This run uses the IHP SG13G2 PDK with a modified .lib file. The gates' delay, capacitance and power values were changed, so the results differ from those of the original IHP SG13G2. The other PDK files (.lef, .gds, wire RC) are unchanged.

[config.mk]
export PLATFORM = ihp-sg13g2
export DESIGN_NAME = rfdc_cal_freeze_ctrl_flat
export DESIGN_NICKNAME = d
export VERILOG_FILES = /design/src/rtl/rfdc_pkg.sv /design/src/rtl/rfdc_cal_freeze_ctrl_if.sv /design/src/rtl/rfdc_cal_freeze_chan.sv /design/src/rtl/rfdc_cal_freeze_ctrl.sv /design/src/flat_wrapper.sv
export SDC_FILE = /design/constraint.sdc
export NUM_CORES = 1
export LEC_CHECK = 0
export ABC_AREA = 1
export BUFFER_PORTS_ARGS = -buffer_cell sg13g2_buf_2
export CAP_MARGIN = 20
export CORE_MARGIN = 20
export CORE_UTILIZATION = 62
export CTS_CLUSTER_DIAMETER = 100
export DETAILED_ROUTE_END_ITERATION = 16
export GPL_TIMING_DRIVEN = 0
export LIB_FILES = /design/modified/sg13g2_stdcell_typ_1p20V_25C.lib
export PLACE_DENSITY_LB_ADDON = 0.15
export SYNTH_ARGS = -nofsm -noshare
export SYNTH_HDL_FRONTEND = slang
export SYNTH_HIERARCHICAL = 1
export SYNTH_SLANG_ARGS = --single-unit
export TNS_END_PERCENT = 30
[constraint.sdc]
create_clock -name aclk -period 4.3 [get_ports aclk]
set_clock_uncertainty 0.2 [all_clocks]
set_input_delay 0.43 -clock aclk [delete_from_list [all_inputs] [get_ports aclk]]
set_output_delay 0.43 -clock aclk [all_outputs]
set_load 0.01 [all_outputs]
[src/rtl/rfdc_pkg.sv]
// Shared types and constants for the RFDC calibration-freeze sequencer.
package rfdc_pkg;

    typedef enum logic [1:0] {
        NEVER = 2'd0,
        FORCE = 2'd1,
        AUTO  = 2'd2,
        RSVD  = 2'd3
    } cal_mode_t;

    typedef enum logic [1:0] {
        THAWED      = 2'd0,
        FREEZE_WAIT = 2'd1,
        FROZEN      = 2'd2,
        THAW_WAIT   = 2'd3
    } cal_state_t;

    localparam int TIMEOUT_DEFAULT = 1024;

endpackage

[src/rtl/rfdc_cal_freeze_ctrl_if.sv]
// RFDC-side handshake lines: signal detect and frozen acknowledge in, freeze request out.
interface rfdc_cal_freeze_ctrl_if #(
    parameter int NCHAN = 8
);
    logic [NCHAN-1:0] adc_sig_detect;
    logic [NCHAN-1:0] adc_cal_frozen;
    logic [NCHAN-1:0] adc_cal_freeze;

    modport master (
        input  adc_sig_detect,
        input  adc_cal_frozen,
        output adc_cal_freeze
    );

    modport slave (
        output adc_sig_detect,
        output adc_cal_frozen,
        input  adc_cal_freeze
    );
endinterface

[src/rtl/rfdc_cal_freeze_chan.sv]
// One channel of the calibration-freeze sequencer: FSM, dwell counter, ack wait counter, sticky error.
//
// state       | meaning
// ------------+----------------------------------------------------------
// THAWED      | calibration running, freeze low, watching for signal loss
// FREEZE_WAIT | freeze high, waiting for frozen ack (or timeout)
// FROZEN      | calibration frozen, watching for signal return / mode
// THAW_WAIT   | freeze low, waiting for frozen ack to drop (or timeout)
module rfdc_cal_freeze_chan
    import rfdc_pkg::*;
#(
    parameter int DWELL_BITS = 16,
    parameter int TIMEOUT    = TIMEOUT_DEFAULT
) (
    input  logic                  aclk,
    input  logic                  aresetn,
    input  cal_mode_t             mode_i,
    input  logic [DWELL_BITS-1:0] freeze_dwell_i,
    input  logic [DWELL_BITS-1:0] thaw_dwell_i,
    input  logic                  err_clr_i,
    input  logic                  sd_i,
    input  logic                  fz_i,
    output logic                  freeze_o,
    output logic                  frozen_o,
    output logic                  busy_o,
    output logic                  err_o
);

    localparam int WAIT_BITS = $clog2(TIMEOUT + 1);

    cal_state_t            state_q, state_d;
    logic [DWELL_BITS-1:0] dwell_q, dwell_d;
    logic [WAIT_BITS-1:0]  wait_q, wait_d;
    logic                  err_q, err_d;

    logic [DWELL_BITS-1:0] fdwell_eff, tdwell_eff, dwell_inc;
    logic                  wait_done;

    assign fdwell_eff = (freeze_dwell_i == '0) ? DWELL_BITS'(1) : freeze_dwell_i;
    assign tdwell_eff = (thaw_dwell_i == '0) ? DWELL_BITS'(1) : thaw_dwell_i;
    assign dwell_inc  = (dwell_q == '1) ? dwell_q : dwell_q + DWELL_BITS'(1);
    // Exit lands exactly TIMEOUT cycles after entry, so compare the pre-increment value.
    assign wait_done  = (wait_q == WAIT_BITS'(TIMEOUT - 1));

    always_comb begin
        state_d = state_q;
        dwell_d = dwell_q;
        wait_d  = wait_q;
        err_d   = err_q & ~err_clr_i;

        unique case (state_q)
            THAWED: begin
                dwell_d = sd_i ? '0 : dwell_inc;
                if (mode_i == FORCE) begin
                    state_d = FREEZE_WAIT;
                end else if (mode_i == AUTO && dwell_q >= fdwell_eff) begin
                    state_d = FREEZE_WAIT;
                end
            end
            FREEZE_WAIT: begin
                wait_d = wait_q + WAIT_BITS'(1);
                if (fz_i) begin
                    state_d = FROZEN;
                end else if (wait_done) begin
                    state_d = FROZEN;
                    err_d   = 1'b1;
                end
            end
            FROZEN: begin
                dwell_d = sd_i ? dwell_inc : '0;
                if (mode_i == NEVER || mode_i == RSVD) begin
                    state_d = THAW_WAIT;
                end else if (mode_i == AUTO && dwell_q >= tdwell_eff) begin
                    state_d = THAW_WAIT;
                end
            end
            THAW_WAIT: begin
                wait_d = wait_q + WAIT_BITS'(1);
                if (!fz_i) begin
                    state_d = THAWED;
                end else if (wait_done) begin
                    state_d = THAWED;
                    err_d   = 1'b1;
                end
            end
        endcase

        if (mode_i != AUTO || state_d != state_q) begin
            dwell_d = '0;
        end
        if (state_d != state_q) begin
            wait_d = '0;
        end
    end

    always_ff @(posedge aclk or negedge aresetn) begin
        if (!aresetn) begin
            state_q <= THAWED;
            dwell_q <= '0;
            wait_q  <= '0;
            err_q   <= 1'b0;
        end else begin
            state_q <= state_d;
            dwell_q <= dwell_d;
            wait_q  <= wait_d;
            err_q   <= err_d;
        end
    end

    assign freeze_o = (state_q == FREEZE_WAIT) || (state_q == FROZEN);
    assign frozen_o = (state_q == FROZEN);
    assign busy_o   = (state_q == FREEZE_WAIT) || (state_q == THAW_WAIT);
    assign err_o    = err_q;

endmodule

[src/rtl/rfdc_cal_freeze_ctrl.sv]
// Per-channel calibration-freeze sequencer for the RFDC ADC tiles: input synchronizers
// plus one freeze FSM per channel.
module rfdc_cal_freeze_ctrl
    import rfdc_pkg::*;
#(
    parameter int NCHAN      = 8,
    parameter int DWELL_BITS = 16,
    parameter int TIMEOUT    = TIMEOUT_DEFAULT
) (
    input  logic                    aclk,
    input  logic                    aresetn,
    input  logic [2*NCHAN-1:0]      mode_i,
    input  logic [DWELL_BITS-1:0]   freeze_dwell_i,
    input  logic [DWELL_BITS-1:0]   thaw_dwell_i,
    input  logic                    err_clr_i,
    rfdc_cal_freeze_ctrl_if.master  rfdc,
    output logic [NCHAN-1:0]        frozen_o,
    output logic [NCHAN-1:0]        busy_o,
    output logic [NCHAN-1:0]        timeout_err_o
);

    logic [NCHAN-1:0] sd_meta_q, sd_s_q;
    logic [NCHAN-1:0] fz_meta_q, fz_s_q;
    logic [NCHAN-1:0] freeze_w;

    // Both RFDC status lines are asynchronous to aclk.
    always_ff @(posedge aclk or negedge aresetn) begin
        if (!aresetn) begin
            sd_meta_q <= '0;
            sd_s_q    <= '0;
            fz_meta_q <= '0;
            fz_s_q    <= '0;
        end else begin
            sd_meta_q <= rfdc.adc_sig_detect;
            sd_s_q    <= sd_meta_q;
            fz_meta_q <= rfdc.adc_cal_frozen;
            fz_s_q    <= fz_meta_q;
        end
    end

    for (genvar c = 0; c < NCHAN; c++) begin : g_chan
        rfdc_cal_freeze_chan #(
            .DWELL_BITS (DWELL_BITS),
            .TIMEOUT    (TIMEOUT)
        ) u_chan (
            .aclk           (aclk),
            .aresetn        (aresetn),
            .mode_i         (cal_mode_t'(mode_i[2*c +: 2])),
            .freeze_dwell_i (freeze_dwell_i),
            .thaw_dwell_i   (thaw_dwell_i),
            .err_clr_i      (err_clr_i),
            .sd_i           (sd_s_q[c]),
            .fz_i           (fz_s_q[c]),
            .freeze_o       (freeze_w[c]),
            .frozen_o       (frozen_o[c]),
            .busy_o         (busy_o[c]),
            .err_o          (timeout_err_o[c])
        );
    end

    assign rfdc.adc_cal_freeze = freeze_w;

endmodule

[src/flat_wrapper.sv]
// flat-port wrapper written by rule: the top's interface ports become plain ports
module rfdc_cal_freeze_ctrl_flat import rfdc_pkg::*;
#(
    parameter int NCHAN      = 8,
    parameter int DWELL_BITS = 16,
    parameter int TIMEOUT    = TIMEOUT_DEFAULT
)
  (aclk, aresetn, mode_i, freeze_dwell_i, thaw_dwell_i, err_clr_i, frozen_o, busy_o, timeout_err_o, rfdc_adc_sig_detect, rfdc_adc_cal_frozen, rfdc_adc_cal_freeze);
  rfdc_cal_freeze_ctrl_if #(.NCHAN(NCHAN)) rfdc_i ();
  input  logic aclk;
  input  logic aresetn;
  input  logic [2*NCHAN-1:0] mode_i;
  input  logic [DWELL_BITS-1:0] freeze_dwell_i;
  input  logic [DWELL_BITS-1:0] thaw_dwell_i;
  input  logic err_clr_i;
  output logic [NCHAN-1:0] frozen_o;
  output logic [NCHAN-1:0] busy_o;
  output logic [NCHAN-1:0] timeout_err_o;
  input wire logic [$bits(rfdc_i.adc_sig_detect)-1:0] rfdc_adc_sig_detect;
  input wire logic [$bits(rfdc_i.adc_cal_frozen)-1:0] rfdc_adc_cal_frozen;
  output wire logic [$bits(rfdc_i.adc_cal_freeze)-1:0] rfdc_adc_cal_freeze;
  assign rfdc_i.adc_sig_detect = rfdc_adc_sig_detect;
  assign rfdc_i.adc_cal_frozen = rfdc_adc_cal_frozen;
  assign rfdc_adc_cal_freeze = rfdc_i.adc_cal_freeze;
  rfdc_cal_freeze_ctrl #(.NCHAN(NCHAN), .DWELL_BITS(DWELL_BITS), .TIMEOUT(TIMEOUT)) u_core (.aclk(aclk), .aresetn(aresetn), .mode_i(mode_i), .freeze_dwell_i(freeze_dwell_i), .thaw_dwell_i(thaw_dwell_i), .err_clr_i(err_clr_i), .rfdc(rfdc_i), .frozen_o(frozen_o), .busy_o(busy_o), .timeout_err_o(timeout_err_o));
endmodule
[ihp-sg13g2_excerpts/config.mk]
# From ihp-sg13g2/config.mk (excerpt)
# The design's config.mk overrides what is set with ?=.
export DONT_USE_CELLS += \
sg13g2_lgcp_1 \
sg13g2_sighold \
sg13g2_slgcp_1 \
sg13g2_dfrbp_2
export IO_PLACER_V ?= Metal2
export IO_PLACER_H ?= Metal3
export CORE_MARGIN ?= 17.5
export PLACE_DENSITY ?= 0.65
export MIN_ROUTING_LAYER    ?= Metal2
export MAX_ROUTING_LAYER    ?= Metal5
[ihp-sg13g2_excerpts/tech.lef]
# From ihp-sg13g2/lef/sg13g2_tech.lef (excerpt)
LAYER Metal2
  TYPE ROUTING ;
  DIRECTION VERTICAL ;
  PITCH 0.48 ;
  WIDTH 0.20 ;
END Metal2
LAYER Metal3
  TYPE ROUTING ;
  DIRECTION HORIZONTAL ;
  PITCH 0.42 ;
  WIDTH 0.20 ;
END Metal3
LAYER Metal4
  TYPE ROUTING ;
  DIRECTION VERTICAL ;
  PITCH 0.48 ;
  WIDTH 0.20 ;
END Metal4
LAYER Metal5
  TYPE ROUTING ;
  DIRECTION HORIZONTAL ;
  PITCH 0.42 ;
  WIDTH 0.20 ;
END Metal5
# From ihp-sg13g2/lef/sg13g2_stdcell.lef (excerpt)
SITE CoreSite
  CLASS CORE ;
  SIZE 0.48 BY 3.78 ;
END CoreSite
[ihp-sg13g2_excerpts/setRC.tcl]
# From ihp-sg13g2/setRC.tcl (excerpt)
# Resistance in kohm and capacitance in pF, per um of wire. Final timing uses extracted values instead.
set_layer_rc -layer Metal2 -resistance 2.53519E-03 -capacitance 1.69121E-04
set_layer_rc -layer Metal3 -resistance 1.54329E-03 -capacitance 1.82832E-04
set_layer_rc -layer Metal4 -resistance 6.31424E-04 -capacitance 1.66454E-04
set_layer_rc -layer Metal5 -resistance 6.84051E-04 -capacitance 8.57431E-05
set_wire_rc -signal -resistance 2.07259E-03 -capacitance 1.73072E-04
set_wire_rc -clock -resistance 2.48603E-03 -capacitance 1.44812E-04
[ihp-sg13g2_excerpts/modified/cells.lib]
/* Modified .lib (not the original IHP SG13G2 values) */
/* Excerpt of the modified library that the flow read. It holds, for a selection of cell families,
   the type with the most total area after synthesis of run 1. Some cells of the worst setup path
   after layout of run 1 are included. Delay tables are given for some arcs of that path, cut to the
   rows and columns near its slews and loads. Of an arc's conditions, only those that set its delay
   on the path are kept. Further tables are examples, with their first few index points only.
   Everything else is left out. */
/* /design/modified/sg13g2_stdcell_typ_1p20V_25C.lib (modified) */
library (sg13g2_stdcell_typ_1p20V_25C) {
  delay_model : table_lookup;
  capacitive_load_unit (1,pf);
  leakage_power_unit : "1pW";
  time_unit : "1ns";
  voltage_unit : "1V";
  nom_voltage : 1.2;
  power_lut_template (POWER_7x7ds1) {
    variable_1 : input_transition_time;
    variable_2 : total_output_net_capacitance;
  }
  lu_table_template (TIMING_DELAY_7x7ds1) {
    variable_1 : input_net_transition;
    variable_2 : total_output_net_capacitance;
  }
  power_lut_template (passive_POWER_7x1ds1) {
    variable_1 : input_transition_time;
  }
  cell (sg13g2_a21oi_1) {
    area : 9.072;
    pin (Y) {
      direction : "output";
      function : "!((A1*A2)+B1)";
      timing () {
        related_pin : "B1";
        timing_sense : negative_unate;
        timing_type : combinational;
        when : "(A1 * !A2)";
        cell_rise (TIMING_DELAY_7x7ds1) {
          index_1 ("0.0186, 0.0966, 0.174");
          index_2 ("0.001, 0.0234");
          values ( \
            "0.036729, 0.147642", \
            "0.0593236, 0.176889", \
            "0.0730921, 0.20478" \
          );
        }
      }
    }
    pin (A1) {
      direction : "input";
      capacitance : 0.00313448;
      rise_capacitance : 0.00310536;
      fall_capacitance : 0.0031636;
    }
    pin (A2) {
      direction : "input";
      capacitance : 0.00317147;
      rise_capacitance : 0.00321965;
      fall_capacitance : 0.00312329;
    }
    pin (B1) {
      direction : "input";
      capacitance : 0.00299342;
      rise_capacitance : 0.00306675;
      fall_capacitance : 0.0029201;
    }
  }
  cell (sg13g2_a22oi_1) {
    area : 10.8486;
    cell_leakage_power : 283.285;
    pin (Y) {
      direction : "output";
      function : "!((A1*A2)+(B1*B2))";
    }
    pin (A1) {
      direction : "input";
      capacitance : 0.00322775;
      rise_capacitance : 0.00320379;
      fall_capacitance : 0.00325172;
    }
    pin (A2) {
      direction : "input";
      capacitance : 0.00321952;
      rise_capacitance : 0.00327294;
      fall_capacitance : 0.0031661;
    }
    pin (B1) {
      direction : "input";
      capacitance : 0.00315938;
      rise_capacitance : 0.00330205;
      fall_capacitance : 0.00301673;
    }
    pin (B2) {
      direction : "input";
      capacitance : 0.00313601;
      rise_capacitance : 0.00320194;
      fall_capacitance : 0.00307008;
    }
  }
  cell (sg13g2_and2_1) {
    area : 9.072;
    cell_leakage_power : 305.494;
    pin (X) {
      direction : "output";
      function : "(A*B)";
      timing () {
        related_pin : "A";
        timing_sense : positive_unate;
        timing_type : combinational;
        cell_rise (TIMING_DELAY_7x7ds1) {
          index_1 ("0.0186, 0.0966");
          index_2 ("0.001, 0.0234, 0.039");
          values ( \
            "0.0590048, 0.120223, 0.159119", \
            "0.0876536, 0.149738, 0.188566" \
          );
        }
      }
    }
    pin (A) {
      direction : "input";
      capacitance : 0.00300022;
      rise_capacitance : 0.00300236;
      fall_capacitance : 0.00299807;
    }
    pin (B) {
      direction : "input";
      capacitance : 0.00299262;
      rise_capacitance : 0.00305561;
      fall_capacitance : 0.00292963;
    }
  }
  cell (sg13g2_buf_1) {
    area : 7.2576;
    pin (X) {
      direction : "output";
      function : "A";
      timing () {
        related_pin : "A";
        timing_sense : positive_unate;
        timing_type : combinational;
        cell_rise (TIMING_DELAY_7x7ds1) {
          index_1 ("0.0186, 0.0966, 0.174, 0.3294, 0.6408");
          index_2 ("0.0234, 0.039, 0.0648, 0.108");
          values ( \
            "0.0761079, 0.104868, 0.152341, 0.23164", \
            "0.0984905, 0.127298, 0.174695, 0.254116", \
            "0.112714, 0.141466, 0.188944, 0.268258", \
            "0.133785, 0.162483, 0.209746, 0.288967", \
            "0.164345, 0.192797, 0.24, 0.318927" \
          );
        }
      }
    }
    pin (A) {
      direction : "input";
      capacitance : 0.00239919;
      rise_capacitance : 0.00243029;
      fall_capacitance : 0.00236809;
    }
  }
  cell (sg13g2_buf_4) {
    area : 14.5152;
    pin (X) {
      direction : "output";
      function : "A";
      timing () {
        related_pin : "A";
        timing_sense : positive_unate;
        timing_type : combinational;
        cell_rise (TIMING_DELAY_7x7ds1) {
          index_1 ("0.0186, 0.0966, 0.174");
          index_2 ("0.001, 0.0936");
          values ( \
            "0.0467694, 0.0966715", \
            "0.0742909, 0.124974", \
            "0.0937655, 0.14608" \
          );
        }
      }
    }
    pin (A) {
      direction : "input";
      capacitance : 0.00392428;
      rise_capacitance : 0.00409075;
      fall_capacitance : 0.00375782;
    }
  }
  cell (sg13g2_buf_8) {
    area : 23.5872;
    cell_leakage_power : 1122.16;
    pin (X) {
      direction : "output";
      function : "A";
    }
    pin (A) {
      direction : "input";
      capacitance : 0.00907973;
      rise_capacitance : 0.00923138;
      fall_capacitance : 0.00892808;
    }
  }
  cell (sg13g2_dfrbpq_1) {
    area : 48.9888;
    cell_leakage_power : 602.409;
    pin (Q) {
      direction : "output";
      function : "IQ";
      timing () {
        related_pin : "CLK";
        timing_sense : non_unate;
        timing_type : rising_edge;
        cell_rise (TIMING_DELAY_7x7ds1) {
          index_1 ("0.0186, 0.0966, 0.174");
          index_2 ("0.001, 0.0234, 0.039");
          values ( \
            "0.090661, 0.128502, 0.153626", \
            "0.112452, 0.150627, 0.175818", \
            "0.12734, 0.165445, 0.190629" \
          );
        }
      }
    }
    pin (CLK) {
      direction : "input";
      capacitance : 0.0034344;
      rise_capacitance : 0.00368199;
      fall_capacitance : 0.00314555;
      internal_power () {
        rise_power (passive_POWER_7x1ds1) {
          index_1 ("0.0186, 0.0966, 0.174");
          values ( \
            "0.00938978, 0.00906142, 0.00908386" \
          );
        }
      }
    }
    pin (D) {
      direction : "input";
      capacitance : 0.00176033;
      rise_capacitance : 0.00174782;
      fall_capacitance : 0.00177285;
    }
    pin (RESET_B) {
      direction : "input";
      capacitance : 0.00630746;
      rise_capacitance : 0.00631977;
      fall_capacitance : 0.00629719;
    }
    ff (IQ,IQN) {
      clear : "RESET_B'";
      clocked_on : "CLK";
      next_state : "D";
    }
  }
  cell (sg13g2_inv_1) {
    area : 5.4432;
    cell_leakage_power : 91.9847;
    pin (Y) {
      direction : "output";
      function : "!(A)";
      timing () {
        related_pin : "A";
        timing_sense : negative_unate;
        timing_type : combinational;
        cell_fall (TIMING_DELAY_7x7ds1) {
          index_1 ("0.0186, 0.0966, 0.174, 0.3294");
          index_2 ("0.001, 0.0234");
          values ( \
            "0.0176966, 0.0642119", \
            "0.0353189, 0.104886", \
            "0.0448621, 0.135187", \
            "0.0569316, 0.180528" \
          );
        }
      }
      internal_power () {
        related_pin : "A";
        rise_power (POWER_7x7ds1) {
          index_1 ("0.0186, 0.0966, 0.174");
          index_2 ("0.001, 0.0234, 0.039");
          values ( \
            "0.00127543, 0.00164013, 0.00163511", \
            "0.00127505, 0.00143711, 0.00150151", \
            "0.00142918, 0.00139033, 0.00142923" \
          );
        }
      }
    }
    pin (A) {
      direction : "input";
      capacitance : 0.00384238;
      rise_capacitance : 0.00391173;
      fall_capacitance : 0.00377305;
    }
  }
  cell (sg13g2_nand2_1) {
    area : 7.2576;
    cell_leakage_power : 110.494;
    pin (Y) {
      direction : "output";
      function : "!(A*B)";
      timing () {
        related_pin : "A";
        timing_sense : negative_unate;
        timing_type : combinational;
        cell_fall (TIMING_DELAY_7x7ds1) {
          index_1 ("0.0186, 0.0966");
          index_2 ("0.001, 0.0234");
          values ( \
            "0.0277374, 0.114211", \
            "0.0486967, 0.152351" \
          );
        }
      }
    }
    pin (A) {
      direction : "input";
      capacitance : 0.00305909;
      rise_capacitance : 0.0031033;
      fall_capacitance : 0.00301487;
    }
    pin (B) {
      direction : "input";
      capacitance : 0.00315681;
      rise_capacitance : 0.00328179;
      fall_capacitance : 0.00303181;
    }
  }
  cell (sg13g2_nor2_1) {
    area : 7.2576;
    cell_leakage_power : 148.433;
    pin (Y) {
      direction : "output";
      function : "!(A+B)";
      internal_power () {
        related_pin : "B";
        rise_power (POWER_7x7ds1) {
          index_1 ("0.0186, 0.0966");
          index_2 ("0.001, 0.0234, 0.039");
          values ( \
            "0.00188939, 0.00224278, 0.0022449", \
            "0.00181883, 0.00202853, 0.00205858" \
          );
        }
      }
    }
    pin (A) {
      direction : "input";
      capacitance : 0.00294946;
      rise_capacitance : 0.00292181;
      fall_capacitance : 0.0029771;
    }
    pin (B) {
      direction : "input";
      capacitance : 0.00283149;
      rise_capacitance : 0.00290299;
      fall_capacitance : 0.00275998;
    }
  }
  cell (sg13g2_nor2b_1) {
    area : 9.072;
    pin (Y) {
      direction : "output";
      function : "!(A+!B_N)";
      timing () {
        related_pin : "A";
        timing_sense : negative_unate;
        timing_type : combinational;
        cell_rise (TIMING_DELAY_7x7ds1) {
          index_1 ("0.0186, 0.0966, 0.174");
          index_2 ("0.001, 0.0234, 0.039");
          values ( \
            "0.0218996, 0.104215, 0.160119", \
            "0.0361175, 0.126083, 0.182059", \
            "0.0437821, 0.146817, 0.203676" \
          );
        }
      }
    }
    pin (A) {
      direction : "input";
      capacitance : 0.00283578;
      rise_capacitance : 0.00290746;
      fall_capacitance : 0.00276409;
    }
    pin (B_N) {
      direction : "input";
      capacitance : 0.00219795;
      rise_capacitance : 0.00222725;
      fall_capacitance : 0.00216867;
    }
  }
  cell (sg13g2_nor3_1) {
    area : 9.072;
    pin (Y) {
      direction : "output";
      function : "!(A+B+C)";
      timing () {
        related_pin : "C";
        timing_sense : negative_unate;
        timing_type : combinational;
        cell_fall (TIMING_DELAY_7x7ds1) {
          index_1 ("0.0966, 0.174, 0.3294");
          index_2 ("0.001, 0.0234");
          values ( \
            "0.0294025, 0.0740547", \
            "0.0370824, 0.0953479", \
            "0.0466229, 0.127038" \
          );
        }
      }
    }
    pin (A) {
      direction : "input";
      capacitance : 0.00292065;
      rise_capacitance : 0.00288103;
      fall_capacitance : 0.00296027;
    }
    pin (B) {
      direction : "input";
      capacitance : 0.00293159;
      rise_capacitance : 0.00292227;
      fall_capacitance : 0.00294092;
    }
    pin (C) {
      direction : "input";
      capacitance : 0.0028118;
      rise_capacitance : 0.00288689;
      fall_capacitance : 0.0027367;
    }
  }
  cell (sg13g2_xnor2_1) {
    area : 14.5152;
    cell_leakage_power : 278.517;
    pin (Y) {
      direction : "output";
      function : "!(A^B)";
      timing () {
        related_pin : "A";
        timing_sense : non_unate;
        timing_type : combinational;
        cell_rise (TIMING_DELAY_7x7ds1) {
          index_1 ("0.0186, 0.0966");
          index_2 ("0.001, 0.0234");
          values ( \
            "0.0353575, 0.12117", \
            "0.0532596, 0.142079" \
          );
        }
      }
    }
    pin (A) {
      direction : "input";
      capacitance : 0.00646506;
      rise_capacitance : 0.00650323;
      fall_capacitance : 0.00642689;
    }
    pin (B) {
      direction : "input";
      capacitance : 0.00585156;
      rise_capacitance : 0.00587605;
      fall_capacitance : 0.00582706;
    }
  }
}
(results with the modified .lib)
* Word-level counts from Yosys, hierarchy flattened *
Cells that the tools add are included.

storage, ports and cells
  bits in registers = 272
  word-level logic and storage cells = 409
  output and inout port bits = 32
  input port bits = 67

operators by class
  equal/unequal tests = 80
  add/subtract/negate cells = 16
  mux-type cells = 162
  bitwise gates (word level) = 9
  reduce and logical (&&, ||, !) cells = 90
  order comparisons = 16

operators with widths
  kind                     number
  $mux W16                 34
  $ge A16 B16 Y1           16
  $pmux W16 S2             8
  $mux W11                 16
  $add A16 B1 Y16 const B  8
  $eq A16 B16 Y1 const B   8
  $mux W2                  64
  $add A11 B1 Y11 const B  8
  $eq A11 B10 Y1 const B   8
  $eq A2 B2 Y1 const B     32
  $pmux W2 S4              8
  $eq A2 B1 Y1 const B     16
  $logic_not A16 Y1        2
  $logic_not A2 Y1         16
  $logic_or A1 B1 Y1       32
  $mux W1                  24
  $reduce_bool A3 Y1       8
  $logic_and A1 B1 Y1      16
  $ne A2 B2 Y1             8
  $ne A2 B2 Y1 const B     8
  $pmux W1 S2              8
  $reduce_bool A2 Y1       8
  $reduce_or A2 Y1         8
  $and A1 B1 Y1            8
  $not A1 Y1               1

* Longest topological paths before layout *
Gate-level depths: netlist of run 1.

  word-level depth = 10
  depth in mapped cells = 25
  gate-level depth less buffers = 23

* Modules after synthesis *
The synthesis of run 1 kept the hierarchy.

modules (own cells, without submodules)
  module                                               area an instance (um^2)  cells each  seq. area each (um^2)  instances
  rfdc_cal_freeze_chan at u_core.g_chan[0].u_chan ...  4718.8                   424         1469.7                 7
  rfdc_cal_freeze_chan at u_core.g_chan[7].u_chan      4764.0                   430         1469.7                 1
  rfdc_cal_freeze_ctrl                                 1567.6                   32          1567.6                 1

* Worst setup path after synthesis of run 1 *
Ideal clock, no wire load.

  path type = input port to flip-flop
  start = input thaw_dwell_i[10]
  end = register u_core.g_chan[0].u_chan.dwell_q[6]
  buffers on the path = 2
  path slack = 2.794 ns
  setup time = 0.067 ns
  data required time = 4.033 ns
  arrival time = 1.239 ns
  cell stages on the path = 18
  cell sequence = nand2b_1 and2_1 nand3_1 nand3b_1 nor2_1 nor2b_1 nor2_1 nor2b_1 nor2_1 nor2_1 nor2_1 nor2b_1 nor2b_1 buf_1 buf_1 nor3_2 nor2b_1 inv_1

on the way
  longest elaborated chain between the ends = 10
  elaborated cells between the ends (all ways) = 11
  those cells by class = order compare (1); eq/ne (1); mux (5); reduce/logical (4)

RTL lines
  element                                                   RTL line                     text
  from (decl)                                               flat_wrapper.sv:14           input logic [DWELL_BITS-1:0] thaw_dwell_i;
  $logic_not A16 Y1                                         rfdc_cal_freeze_chan.sv:40   assign tdwell_eff = (thaw_dwell_i == '0) ? DWELL_BITS'(1) : thaw_dwell_i;
  $mux W16 *                                                rfdc_cal_freeze_chan.sv:40
  $ge A16 B16 Y1 *                                          rfdc_cal_freeze_chan.sv:73   end else if (mode_i == AUTO && dwell_q >= tdwell_eff) begin
  $logic_and A1 B1 Y1 *                                     rfdc_cal_freeze_chan.sv:73
  $mux W2 *                                                 rfdc_cal_freeze_chan.sv:73
  $mux W2 *                                                 rfdc_cal_freeze_chan.sv:71   if (mode_i == NEVER || mode_i == RSVD) begin
  $pmux W2 S4 *                                             rfdc_cal_freeze_chan.sv:51   unique case (state_q)
  $ne A2 B2 Y1 *                                            rfdc_cal_freeze_chan.sv:88   if (mode_i != AUTO || state_d != state_q) begin
  $logic_or A1 B1 Y1 *                                      rfdc_cal_freeze_chan.sv:88
  $reduce_bool A3 Y1 (no line) or $mux W16 (tied branches)  -
  to (signal assigned)                                      rfdc_cal_freeze_chan.sv:104  dwell_q <= dwell_d;
  to (decl)                                                 rfdc_cal_freeze_chan.sv:32   logic [DWELL_BITS-1:0] dwell_q, dwell_d;

Every way passes the cells marked *; elsewhere a longest branch is shown, timed or not.
A chain may end at the register's enable or synchronous reset.

* Worst setup path after layout of run 1 *
  start = input thaw_dwell_i[15]
  end = register u_core.g_chan[0].u_chan.dwell_q[12]

The elaborated chain is that of the path after synthesis.

* Cells and area after synthesis of run 1, for the excerpt's cell types *
cells by type
  library cell      number  area (um^2)
  dfrbpq_1          272     13325.0
  nor2_1            750     5443.2
  nor2b_1           484     4390.8
  inv_1             663     3608.8
  nor3_1            250     2268.0
  nand2_1           311     2257.1
  a22oi_1           107     1160.8
  xnor2_1           66      958.0
  a21oi_1           95      861.8
  buf_8             16      377.4
  buf_1             32      232.2
  buf_4             8       116.1
  and2_1            7       63.5
  other types (13)  369     4300.1
  total             3430    39363.0

* Cell delays on the worst setup path of the routed design of run 1 *
Loads are pin plus wire capacitance. Wire resistance can move a delay away from a plain table lookup.

launch
  path type = input port to flip-flop
  arrival at the input port = 0.4300 ns

arc by arc
  library cell  timing arc  transitions   wire delay to the input (ns)  slew at the input (ns)  fanout  load capacitance (pF)  cell delay (ns)
  buf_2         A -> X      rise -> rise  0.0000                        0.0001                  3       0.0565                 0.0844
  buf_1         A -> X      rise -> rise  0.0017                        0.0804                  8       0.1060                 0.2414
  buf_1         A -> X      rise -> rise  0.0007                        0.2849                  8       0.0825                 0.2347
  inv_1         A -> Y      rise -> fall  0.0027                        0.2239                  2       0.0087                 0.0836
  nand2_1       A -> Y      fall -> rise  0.0000                        0.0600                  2       0.0103                 0.0601
  nand4_1       D -> Y      rise -> fall  0.0001                        0.0548                  2       0.0079                 0.1383
  a21oi_1       B1 -> Y     fall -> rise  0.0000                        0.1128                  1       0.0040                 0.0784
  nand2_1       A -> Y      rise -> fall  0.0000                        0.0611                  1       0.0038                 0.0514
  nor2_1        A -> Y      fall -> rise  0.0000                        0.0378                  1       0.0034                 0.0382
  nor2b_1       A -> Y      rise -> fall  0.0000                        0.0290                  1       0.0055                 0.0222
  nor2_1        B -> Y      fall -> rise  0.0001                        0.0189                  1       0.0037                 0.0321
  nor2_1        B -> Y      rise -> fall  0.0000                        0.0298                  1       0.0034                 0.0191
  nor2_1        B -> Y      fall -> rise  0.0000                        0.0180                  3       0.0122                 0.0629
  nor2b_1       A -> Y      rise -> fall  0.0001                        0.0710                  2       0.0078                 0.0353
  nor2b_1       A -> Y      fall -> rise  0.0001                        0.0247                  1       0.0028                 0.0298
  buf_1         A -> X      rise -> rise  0.0000                        0.0263                  7       0.0324                 0.0946
  buf_4         A -> X      rise -> rise  0.0006                        0.0908                  3       0.0188                 0.0819
  buf_1         A -> X      rise -> rise  0.0002                        0.0249                  8       0.0449                 0.1172
  nor3_1        C -> Y      rise -> fall  0.0002                        0.1238                  1       0.0078                 0.0471
  nor2b_1       A -> Y      fall -> rise  0.0001                        0.0330                  1       0.0060                 0.0431
  inv_1         A -> Y      rise -> fall  0.0001                        0.0419                  1       0.0032                 0.0282

end of the path
  arrival time = 2.0608 ns
  data required time = 4.2330 ns
  path slack = 2.1722 ns

(results with the modified .lib)
==> results of run 1 <==
-- area by class of cell --
class / count / area share, %
multi-input combinational: 2407 / 47.4
sequential: 272 / 29.4
timing repair buffer: 398 / 8.65
inverter: 687 / 8.35
clock buffer: 49 / 4.47
buffer: 64 / 1.76
-- final timing paths --
path / from / to
max: thaw_dwell_i[15] / u_core/g_chan[0].u_chan/dwell_q[12]$_DFFE_PN0P_
min: u_core/g_chan[3].u_chan/wait_q[6]$_DFFE_PN0P_ / u_core/g_chan[3].u_chan/wait_q[6]$_DFFE_PN0P_
max reg2reg: u_core/g_chan[0].u_chan/dwell_q[0]$_DFFE_PN0P_ / u_core/g_chan[0].u_chan/dwell_q[12]$_DFFE_PN0P_
min reg2reg: u_core/g_chan[3].u_chan/wait_q[6]$_DFFE_PN0P_ / u_core/g_chan[3].u_chan/wait_q[6]$_DFFE_PN0P_
max in group asynchronous: aresetn / u_core/g_chan[0].u_chan/wait_q[2]$_DFFE_PN0P_
min in group asynchronous: aresetn / u_core/g_chan[2].u_chan/dwell_q[14]$_DFFE_PN0P_
-- layer usage --
metal / part of all wire (%) / track usage (%) / up-vias
Metal3: 42 / 21.0 / 1028
Metal1: - / - / 11600
Metal4: 9.2 / 1.76 / 14
Metal5: 0.12 / 0 / -
Metal2: 48 / 34.4 / 10100
-- flip-flops by register name, indices dropped and copies added, names as in the netlist --
register and count:
u_core/g_chan.u_chan/dwell_q 128, u_core/g_chan.u_chan/wait_q 88, u_core/g_chan.u_chan/state_q 16, u_core/fz_meta_q 8
u_core/fz_s_q 8, u_core/g_chan.u_chan/err_o 8, u_core/sd_meta_q 8, u_core/sd_s_q 8
-- worst max-delay path, stage by stage --
cell and delay [ns]:
buf_2 0.08, buf_1 0.24, buf_1 0.23, inv_1 0.08
nand2_1 0.06, nand4_1 0.14, a21oi_1 0.08, nand2_1 0.05
nor2_1 0.04, nor2b_1 0.02, nor2_1 0.03, nor2_1 0.02
nor2_1 0.06, nor2b_1 0.04, nor2b_1 0.03, buf_1 0.09
buf_4 0.08, buf_1 0.12, nor3_1 0.05, nor2b_1 0.04
inv_1 0.03
-- power breakdown --
| part | internal (uW) | switching (uW) |
|---|---|---|
| Sequential | 3120 | 112 |
| Clock | 1630 | 889 |
| Combinational | 708 | 1200 |
| Total | 5450 | 2200 |
-- cell usage in the layout, fill, tap and decap left out, types with 17 or more instances in the layout --
master / Yosys / layout
buf_8: 16 / 25
inv_2: 24 / 24
inv_1: 663 / 663
nor3_1: 250 / 250
a21oi_1: 95 / 95
xnor2_1: 66 / 66
dfrbpq_1: 272 / 272
nand3_1: 30 / 30
nor2b_2: 24 / 24
nand3b_1: 17 / 17
nor3_2: 48 / 48
nor2b_1: 484 / 484
nand2_2: 32 / 32
xor2_1: 31 / 31
nand2b_1: 21 / 21
nand2_1: 311 / 311
buf_2: 8 / 106
buf_16: 0 / 40
nor4_1: 31 / 31
nor2_2: 88 / 88
dlygate4sd3_1: 0 / 94
a22oi_1: 107 / 107
buf_1: 32 / 238
nor2_1: 750 / 750
-- per-stage QoR --
step	util [%]	power (uW)	hold WS, ns
after floorplan	-	4360	-0.0941
after global placement	65.1	4910	-0.0937
after detailed placement	67.6	5080	-0.0938
after CTS	73.3	7650	0.000696
after global routing	73.3	7960	0.0102
final	73.3	7650	-0.00249
-- kinds of logic (layout without fill, tap and decap cells) --
kind of cell | Yosys count | in the layout | synth area share, %
simple gates | 2100 | 2100 | 45.5
buf+inv | 751 | 1198 | 11.6
flops | 272 | 272 | 33.9
compound gates | 210 | 210 | 5.43
xor+xnor | 97 | 97 | 3.58
-- timing repair --
| item | in CTS | in global routing |
|---|---|---|
| endpoints found under the hold margin | 94 | 0 |
| setup buffers | 0 | 0 |
| hold buffers | 94 | 0 |
==> summary.md, run 1 <==
| Metric | Value |
|---|---|
| Wire length per cell | `23.5 um` |
| Avg Cell Area, Syn | `11.5 um2` |
| Top-area cell type share of the netlist area | `33.9%` |
| Hold_ws | `-0.00249 ns` |
| Final Max Tran Viols | `0` |
| CTS sink count | `272` |
| Io pins | `99` |
| H-tree depth | `3` |
| Share of cells above drive strength 1 | `10.2%` |
| DRC viols | `0` |
| Reg clk slew, reported paths | `0.02 ns` |
| Post-Synthesis Net Count | `3497` |
| Final setup fails | `0` |
| Core outline area | `0.0618 mm2` |
| Final HPWL DP | `68600 um` |
| Maximum buffer depth of the clock tree | `3` |
| Top-count cell post-synth | `nor2_1` |
| Total GRT Usage | `13.9%` |
| First-pass GRT wire length | `142000 um` |
| Setup TNS Final | `0 ns` |
| Predominant post-synthesis flop cell | `dfrbpq_1` |
| Antenna violations before repair | `0` |
| Vias per std cell | `5.86` |
| Drt pass-1 iters | `5` |
| CTS tree | `built` |
| Hold Path Stages | `2` |
| Leakage power | `2.14 uW` |
| Synth cell types | `26` |
| Pins over their fanout limit | `0` |
| Maximum fanout along the worst path | `8` |
| Sequential fraction of the synthesis area | `33.9%` |
| Root Driver | `buf_8` |
| Kind of critical path | `input port to register` |
| Iteration-0 DRC Markers | `1615` |
| Final Hold Fails | `1` |
| Multi-input gate area | `0.0215 mm2` |
| CTS resizes | `0` |
| Post-route cell area | `0.0453 mm2` |
| Failing checks | `negative hold slack` |
| Worst setup margin | `2.17 ns` |
| Pin count of the biggest net entering global routing | `9` |
| Place WS | `1.99 ns` |
| Final worst-path cycle share | `49.5%` |
| Fin crit period | `2.13 ns` |
| Worst VDD drop | `8.61 mV` |
| Area grow syn2layout | `15.1%` |
| FF+latch area | `0.0133 mm2` |
| Cell Pwr Density | `169 mW/mm2` |
| Yosys warns | `12` |
| Worst EP arrival | `2.06 ns` |
| Max_cap viols | `0` |
| Routed Antenna Nets | `0` |
| Routed wl Metal4 | `8430 um` |
| Status | `finished, violations left` |
| Wire length on Metal3 | `38500 um` |
| CTS buffer count | `43` |
| GP Congestion | `0.496` |
| Clock Latency Late Sink | `0.20 ns` |
| Vias in the first global route | `21400` |
| Grt ovf | `0` |
| Crit path launch type | `input port` |
| Commonest cells in the netlist | `nor2_1 (750), inv_1 (663), nor2b_1 (484)` |
| Worst min path class | `register to register` |
| Unrepaired setup endpoints after global routing | `false` |
| Worst Tran Pin Value | `0.285 ns` |
| Placed cell count | `3734` |
| Wl on Metal2 | `44200 um` |
| Starting Density | `63.7%` |
| I/O Buffers | `98` |
| Fillers | `3042` |
| Area leader, netlist | `dfrbpq_1` |
| Vias | `22700` |
| Final Instance Count excl. Fillers | `3877` |
| Post-DP Area | `0.0418 mm2` |
| Achievable Freq | `470 MHz` |
| Tap Cells | `0` |
| Antenna diodes | `0` |
| FF+latch count, synth | `272` |
| Core Rows | `65` |
| WL final | `91300 um` |
| Worst r2r path cells | `19` |
| R2R setup slack | `2.51 ns` |
| Top post-synthesis cells by area | `dfrbpq_1 (34%), nor2_1 (14%), nor2b_1 (11%)` |
| Worst setup EP type | `register` |
| Worst slew margin | `88.6%` |
| Synth Cell Area | `0.0394 mm2` |
| Gate Count Post-Synth | `3430` |
| Die H | `292 um` |
| Critical Path RT | `4.23 ns` |
| Die area | `0.0853 mm2` |
| Final #Nets | `3940` |
| Die Width | `292 um` |
Power figures use the tool's default switching activity.
==> run 2, diff against run 1 <==
==> constraint.sdc (replaced) <==
create_clock -name aclk -period 2.05 [get_ports aclk]
set_clock_uncertainty 0.2 [all_clocks]
set_input_delay 0.205 -clock aclk [delete_from_list [all_inputs] [get_ports aclk]]
set_output_delay 0.205 -clock aclk [all_outputs]
set_load 0.01 [all_outputs]
(results with the modified .lib)
==> summary.md, run 2 (synthesized netlist as in run 1, its figures left out) <==
| Metric | Value |
|---|---|
| Die H | `292 um` |
| Hold Path Stages | `2` |
| Wire length per cell | `23.5 um` |
| Pins over their fanout limit | `0` |
| P_int | `11500 uW` |
| Worst slew margin | `89.6%` |
| Total GRT Usage | `13.9%` |
| CTS sink count | `272` |
| Maximum buffer depth of the clock tree | `3` |
| Vias | `22800` |
| Vias per std cell | `5.85` |
| Worst Tran Pin Value | `0.262 ns` |
| Placed cell count | `3734` |
| Switching share of power | `28.7%` |
| Maximum fanout along the worst path | `8` |
| Worst setup EP type | `register` |
| Core Rows | `65` |
| I/O Buffers | `98` |
| Clock Latency Late Sink | `0.20 ns` |
| First-pass GRT wire length | `142000 um` |
| Antenna violations before repair | `0` |
| Most common library cell in the layout ignoring fill and taps | `nor2_1` |
| Worst r2r path cells | `19` |
| Multi-input gate area | `0.0215 mm2` |
| Final Instance Count excl. Fillers | `3900` |
| GP Congestion | `0.496` |
| FF+latch area | `0.0133 mm2` |
| Largest reg by FF count | `u_core/g_chan.u_chan/dwell_q` |
| DRC viols | `0` |
| H-tree depth | `3` |
| Share of cells above drive strength 1 | `10.1%` |
| Final HPWL DP | `68600 um` |
| Cell Pwr Density | `352 mW/mm2` |
| Routed Antenna Nets | `0` |
| Iteration-0 DRC Markers | `1701` |
| WL final | `91600 um` |
| Final #Nets | `3963` |
| Part of the power in registers | `42.1%` |
| CTS tree | `built` |
| P_sw | `4620 uW` |
| Status | `finished, violations left` |
| Final setup fails | `0` |
| Fin crit period | `1.87 ns` |
| Failing checks | `negative hold slack` |
| Pin count of the biggest net entering global routing | `9` |
| Drt pass-1 iters | `5` |
| Most frequent cells in the layout | `nor2_1 (750), inv_1 (663), nor2b_1 (484)` |
| Fillers | `3008` |
| Comb power frac | `25.0%` |
| Starting Density | `63.7%` |
| Clock Power Share | `32.9%` |
| Final worst-path cycle share | `91.4%` |
| Reg clk slew, reported paths | `0.02 ns` |
| Antenna diodes | `0` |
| Final Hold Fails | `1` |
| Leakage power | `2.12 uW` |
| Die Width | `292 um` |
| Vias in the first global route | `21500` |
| Worst EP arrival | `1.81 ns` |
| Regs by FF count | `u_core/g_chan.u_chan/dwell_q x128, u_core/g_chan.u_chan/wait_q x88, u_core/g_chan.u_chan/state_q x16` |
| Hold_ws | `-0.00159 ns` |
| Area grow syn2layout | `16.1%` |
| Util after Layout | `73.9%` |
| Max_cap viols | `0` |
| Io pins | `99` |
| Grt ovf | `0` |
| Worst min path class | `register to register` |
| Achievable Freq | `534 MHz` |
| Root Driver | `buf_8` |
| Core outline area | `0.0618 mm2` |
| Largest register FFs | `128` |
| Post-CTS Setup Bufs | `0` |
| CTS buffer count | `43` |
| Die area | `0.0853 mm2` |
| Unrepaired setup endpoints after global routing | `false` |
| Kind of critical path | `input port to register` |
| Critical Path RT | `1.98 ns` |
| Tap Cells | `0` |
| Crit path launch type | `input port` |
| Worst VDD drop | `18.2 mV` |
| Final Max Tran Viols | `0` |
## run 2: changes by cell type in the layout (fill, tap and decap cells not counted), sizes merged
| cell | change |
|---|---|
| dlygate4sd3 | +23 |
## run 2: worst max-delay path, cell delays in order
cell and delay, ns:
buf_2 0.08, buf_1 0.22, buf_1 0.23, nor2_1 0.05, nand2_1 0.04, nor2b_1 0.02
nor2b_1 0.04, nor2_1 0.03, nor2b_1 0.03, nor2b_1 0.04, nor2b_1 0.03, nor2b_1 0.04
nor2b_1 0.03, nor2b_1 0.04, nor2b_1 0.03, nor2b_1 0.03, nor2b_1 0.02, nor2b_1 0.03
nor2b_1 0.02, nor2_1 0.08, nor2b_1 0.04, nor2b_1 0.03, buf_1 0.09, buf_4 0.08
buf_1 0.11, nor3_1 0.04, nor2b_1 0.05, inv_1 0.03
## run 2: cell type report
type	instances	area share, %
Buffer	64	1.75
Clock buffer	49	4.44
Inverter	687	8.28
Multi-Input combinational cell	2407	47.0
Sequential cell	272	29.2
Timing Repair Buffer	421	9.40
## run 2: worst paths after layout
check	start	endpoint	slack, ns
min	u_core/g_chan[3].u_chan/wait_q[6]$_DFFE_PN0P_	u_core/g_chan[3].u_chan/wait_q[6]$_DFFE_PN0P_	-0.002
max reg2reg	u_core/g_chan[1].u_chan/dwell_q[1]$_DFFE_PN0P_	u_core/g_chan[1].u_chan/dwell_q[4]$_DFFE_PN0P_	0.26
min in group asynchronous	aresetn	u_core/g_chan[2].u_chan/dwell_q[14]$_DFFE_PN0P_	0.22
min reg2reg	u_core/g_chan[3].u_chan/wait_q[6]$_DFFE_PN0P_	u_core/g_chan[3].u_chan/wait_q[6]$_DFFE_PN0P_	-0.002
max	freeze_dwell_i[12]	u_core/g_chan[2].u_chan/dwell_q[14]$_DFFE_PN0P_	0.18
max in group asynchronous	aresetn	u_core/g_chan[0].u_chan/wait_q[2]$_DFFE_PN0P_	0.68
## run 2: metal layers
layer   routed length, um  global-route usage [%]
Metal3              38600                    21.1
Metal5                171                       0
Metal2              44400                    34.4
Metal4               8500                    1.76
## run 2: power groups by stage
| stage | Combinational [uW] | Sequential [uW] | Clock [uW] |
|---|---|---|---|
| 6_report | 4030 | 6770 | 5280 |
| 3_5_place_dp | 3850 | 6810 | 0 |
| 2_1_floorplan | 2390 | 6760 | 0 |
| 4_1_cts | 4010 | 6770 | 5290 |
| 3_3_place_gp | 3460 | 6830 | 0 |
| 5_1_grt | 4430 | 6810 | 5480 |
## run 2: through the flow
step	TNS (ns)	hold WS [ns]	power, uW	area, um2	setup slack [ns]
final	0	-0.00159	16100	45700	0.176
after detailed placement	-0.267	-0.0938	10700	41800	-0.0393
after global placement	-245.14	-0.0937	10300	40300	-1.10
after global routing	0	0.00975	16700	45700	0.0198
after CTS	0	0.000696	16100	45700	0.185
after floorplan	0	-0.0941	9150	39400	0.647
## run 2: repair_timing
action | in CTS | in global routing
hold buffers | 117 | 0
hold endpoints to repair | 117 | 0
endpoints found under the setup margin | 0 | 0
resized for setup | 0 | 0
==> run 3, diff against run 2 <==
--- a/config.mk
+++ b/config.mk
@@ -6,7 +6,7 @@
 export NUM_CORES = 1
 export LEC_CHECK = 0
 export ABC_AREA = 1
-export BUFFER_PORTS_ARGS = -buffer_cell sg13g2_buf_2
+export BUFFER_PORTS_ARGS = -buffer_cell sg13g2_buf_4
 export CAP_MARGIN = 20
 export CORE_MARGIN = 20
 export CORE_UTILIZATION = 62
(results with the modified .lib)
==> summary.md, run 3 (synthesized netlist as in run 1, its figures left out) <==
| Metric | Value |
|---|---|
| Antenna violations before repair | `0` |
| Maximum fanout along the worst path | `8` |
| Vias in the first global route | `21600` |
| WL final | `91800 um` |
| Part of the power in registers | `41.7%` |
| Worst VDD drop | `11.8 mV` |
| Starting Density | `63.7%` |
| Iteration-0 DRC Markers | `1578` |
| Largest register FFs | `128` |
| Worst r2r dst | `u_core/g_chan[4].u_chan/dwell_q[15]$_DFFE_PN0P_` |
| Vias | `22800` |
| CTS sink count | `272` |
| Kind of critical path | `input port to register` |
| DRC viols | `0` |
| Final Instance Count excl. Fillers | `3902` |
| Core outline area | `0.0618 mm2` |
| Final #Nets | `3962` |
| Most common cell on crit path | `nor2b_1` |
| Slowest cell on the critical path | `buf_1` |
| Clock Latency Late Sink | `0.20 ns` |
| Maximum buffer depth of the clock tree | `3` |
| R2R setup slack | `0.26 ns` |
| Tap Cells | `0` |
| Most frequent cells in the layout | `nor2_1 (750), inv_1 (665), nor2b_1 (484)` |
| Worst min path class | `register to register` |
| Final Hold Fails | `0` |
| CP Capture Point | `u_core/g_chan[2].u_chan/wait_q[3]$_DFFE_PN0P_` |
| Pin count of the biggest net entering global routing | `9` |
| Routed Antenna Nets | `0` |
| Routed wl Metal4 | `9330 um` |
| Final Max Tran Viols | `0` |
| Antenna diodes | `0` |
| Share of cells above drive strength 1 | `10.2%` |
| Leakage power | `2.08 uW` |
| Regs by FF count | `u_core/g_chan.u_chan/dwell_q x128, u_core/g_chan.u_chan/wait_q x88, u_core/g_chan.u_chan/state_q x16` |
| Total GRT Usage | `13.9%` |
| H-tree depth | `3` |
| I/O Buffers | `98` |
| Critical Path RT | `1.97 ns` |
| Vias per std cell | `5.85` |
| Root Driver | `buf_8` |
| Most common library cell in the layout ignoring fill and taps | `nor2_1` |
| Wire length per cell | `23.5 um` |
| Largest reg by FF count | `u_core/g_chan.u_chan/dwell_q` |
| Final setup fails | `0` |
| Worst Tran Pin Value | `0.290 ns` |
| DR top layer | `Metal5` |
| Io pins | `99` |
| Worst slew margin | `88.5%` |
| First-pass GRT wire length | `142000 um` |
| Drt pass-1 iters | `5` |
| Unrepaired setup endpoints after global routing | `false` |
| Cell Pwr Density | `351 mW/mm2` |
| Status | `finished, final reports clean` |
| Fin crit period | `1.91 ns` |
| Final worst-path cycle share | `92.9%` |
| Area grow syn2layout | `17.4%` |
| Setup TNS Final | `0 ns` |
| Crit path launch type | `input port` |
| Final HPWL DP | `69000 um` |
| Worst r2r path cells | `22` |
| Pins over their fanout limit | `0` |
| CTS buffer count | `44` |
| Reg clk slew, reported paths | `0.02 ns` |
| Die H | `292 um` |
| Worst EP arrival | `1.82 ns` |
| Worst path max stage delay | `0.17 ns` |
| P_sw | `4610 uW` |
| GP Congestion | `0.497` |
| Die Width | `292 um` |
| Switching share of power | `28.4%` |
| Core Rows | `65` |
| Wire length on Metal3 | `38300 um` |
| Wl on Metal2 | `44000 um` |
| Die area | `0.0853 mm2` |
| Crit path launch | `freeze_dwell_i[1]` |
| Placed cell count | `3732` |
| P_int | `11600 uW` |
| Grt ovf | `0` |
| Max_cap viols | `0` |
| CTS tree | `built` |
| Comb power frac | `25.9%` |
| Achievable Freq | `525 MHz` |
| Worst setup EP type | `register` |
| Clock Power Share | `32.5%` |
| Reg-to-Reg Start | `u_core/g_chan[4].u_chan/wait_q[0]$_DFFE_PN0P_` |
==> run 3: changes by cell type in the layout (fill, tap and decap cells not counted) <==
cell | previous run | this run
buf_1 | 238 | 236
inv_4 | 0 | 1
buf_4 | 8 | 106
inv_1 | 663 | 665
buf_2 | 106 | 8
inv_2 | 24 | 25
==> run 3: per-stage QoR <==
step                cell area [um2]  hold slack, ns  setup WS [ns]  total power, uW  util, %
finish                        46200         0.00841          0.145            16300     74.8
global route                  46200         0.00989         0.0446            16900     74.8
CTS                           46200         0.00377          0.203            16200     74.8
detailed placement            42300         -0.0938       -0.00439            10800     68.4
global placement              40800         -0.0937         0.0728            10400     66.0
floorplan                     39400         -0.0941          0.647             9150        -
==> run 3: worst min path at each step <==
stage                                             startpoint                                         endpoint  slack (ns)  cells past startpoint
2_1_floorplan                  u_core/fz_meta_q[0]$_DFF_PN0_                       u_core/fz_s_q[0]$_DFF_PN0_       -0.09                      0
3_3_place_gp                   u_core/sd_meta_q[5]$_DFF_PN0_                       u_core/sd_s_q[5]$_DFF_PN0_       -0.09                      0
3_5_place_dp                   u_core/sd_meta_q[4]$_DFF_PN0_                       u_core/sd_s_q[4]$_DFF_PN0_       -0.09                      0
4_1_cts                                            mode_i[5]  u_core/g_chan[2].u_chan/dwell_q[10]$_DFFE_PN0P_       0.004                      7
5_1_grt                                           mode_i[14]   u_core/g_chan[7].u_chan/dwell_q[7]$_DFFE_PN0P_        0.01                      6
6_report       u_core/g_chan[4].u_chan/wait_q[0]$_DFFE_PN0P_    u_core/g_chan[4].u_chan/wait_q[0]$_DFFE_PN0P_       0.008                      2
==> run 3: critical path: cells and delay by family <==
kind / cells / cell delay [ns]
AND/OR/NAND/NOR: 20 / 0.82
buffers and inverters: 7 / 0.78
==> run 3: layer usage <==
layer	vias up	track usage [%]
Metal5	-	0
Metal4	21	1.96
Metal1	11600	-
Metal3	1098	20.9
Metal2	10100	34.6
==> run 3: area by class of cell <==
| class | instances | area [um2] |
|---|---|---|
| Buffer | 64 | 798 |
| Clock inverter | 4 | 29.0 |
| Clock buffer | 49 | 2030 |
| Inverter | 687 | 3780 |
| Sequential cell | 272 | 13300 |
| Timing Repair Buffer | 419 | 4810 |
| Multi-Input combinational cell | 2407 | 21500 |
| Fill cell | 2934 | 15600 |
==> run 3: power groups by stage <==
stage          Clock [uW]  Sequential, uW  Combinational (uW)
6_report             5280            6770                4200
5_1_grt              5470            6810                4600
4_1_cts              5280            6770                4190
3_5_place_dp            0            6810                4020
3_3_place_gp            0            6810                3640
2_1_floorplan           0            6760                2390
==> run 3: timing repair <==
| action | CTS | global route |
|---|---|---|
| hold buffers | 117 | 0 |
| gates resized for setup | 0 | 0 |
| setup buffers | 0 | 0 |
| hold endpoints to repair | 117 | 0 |
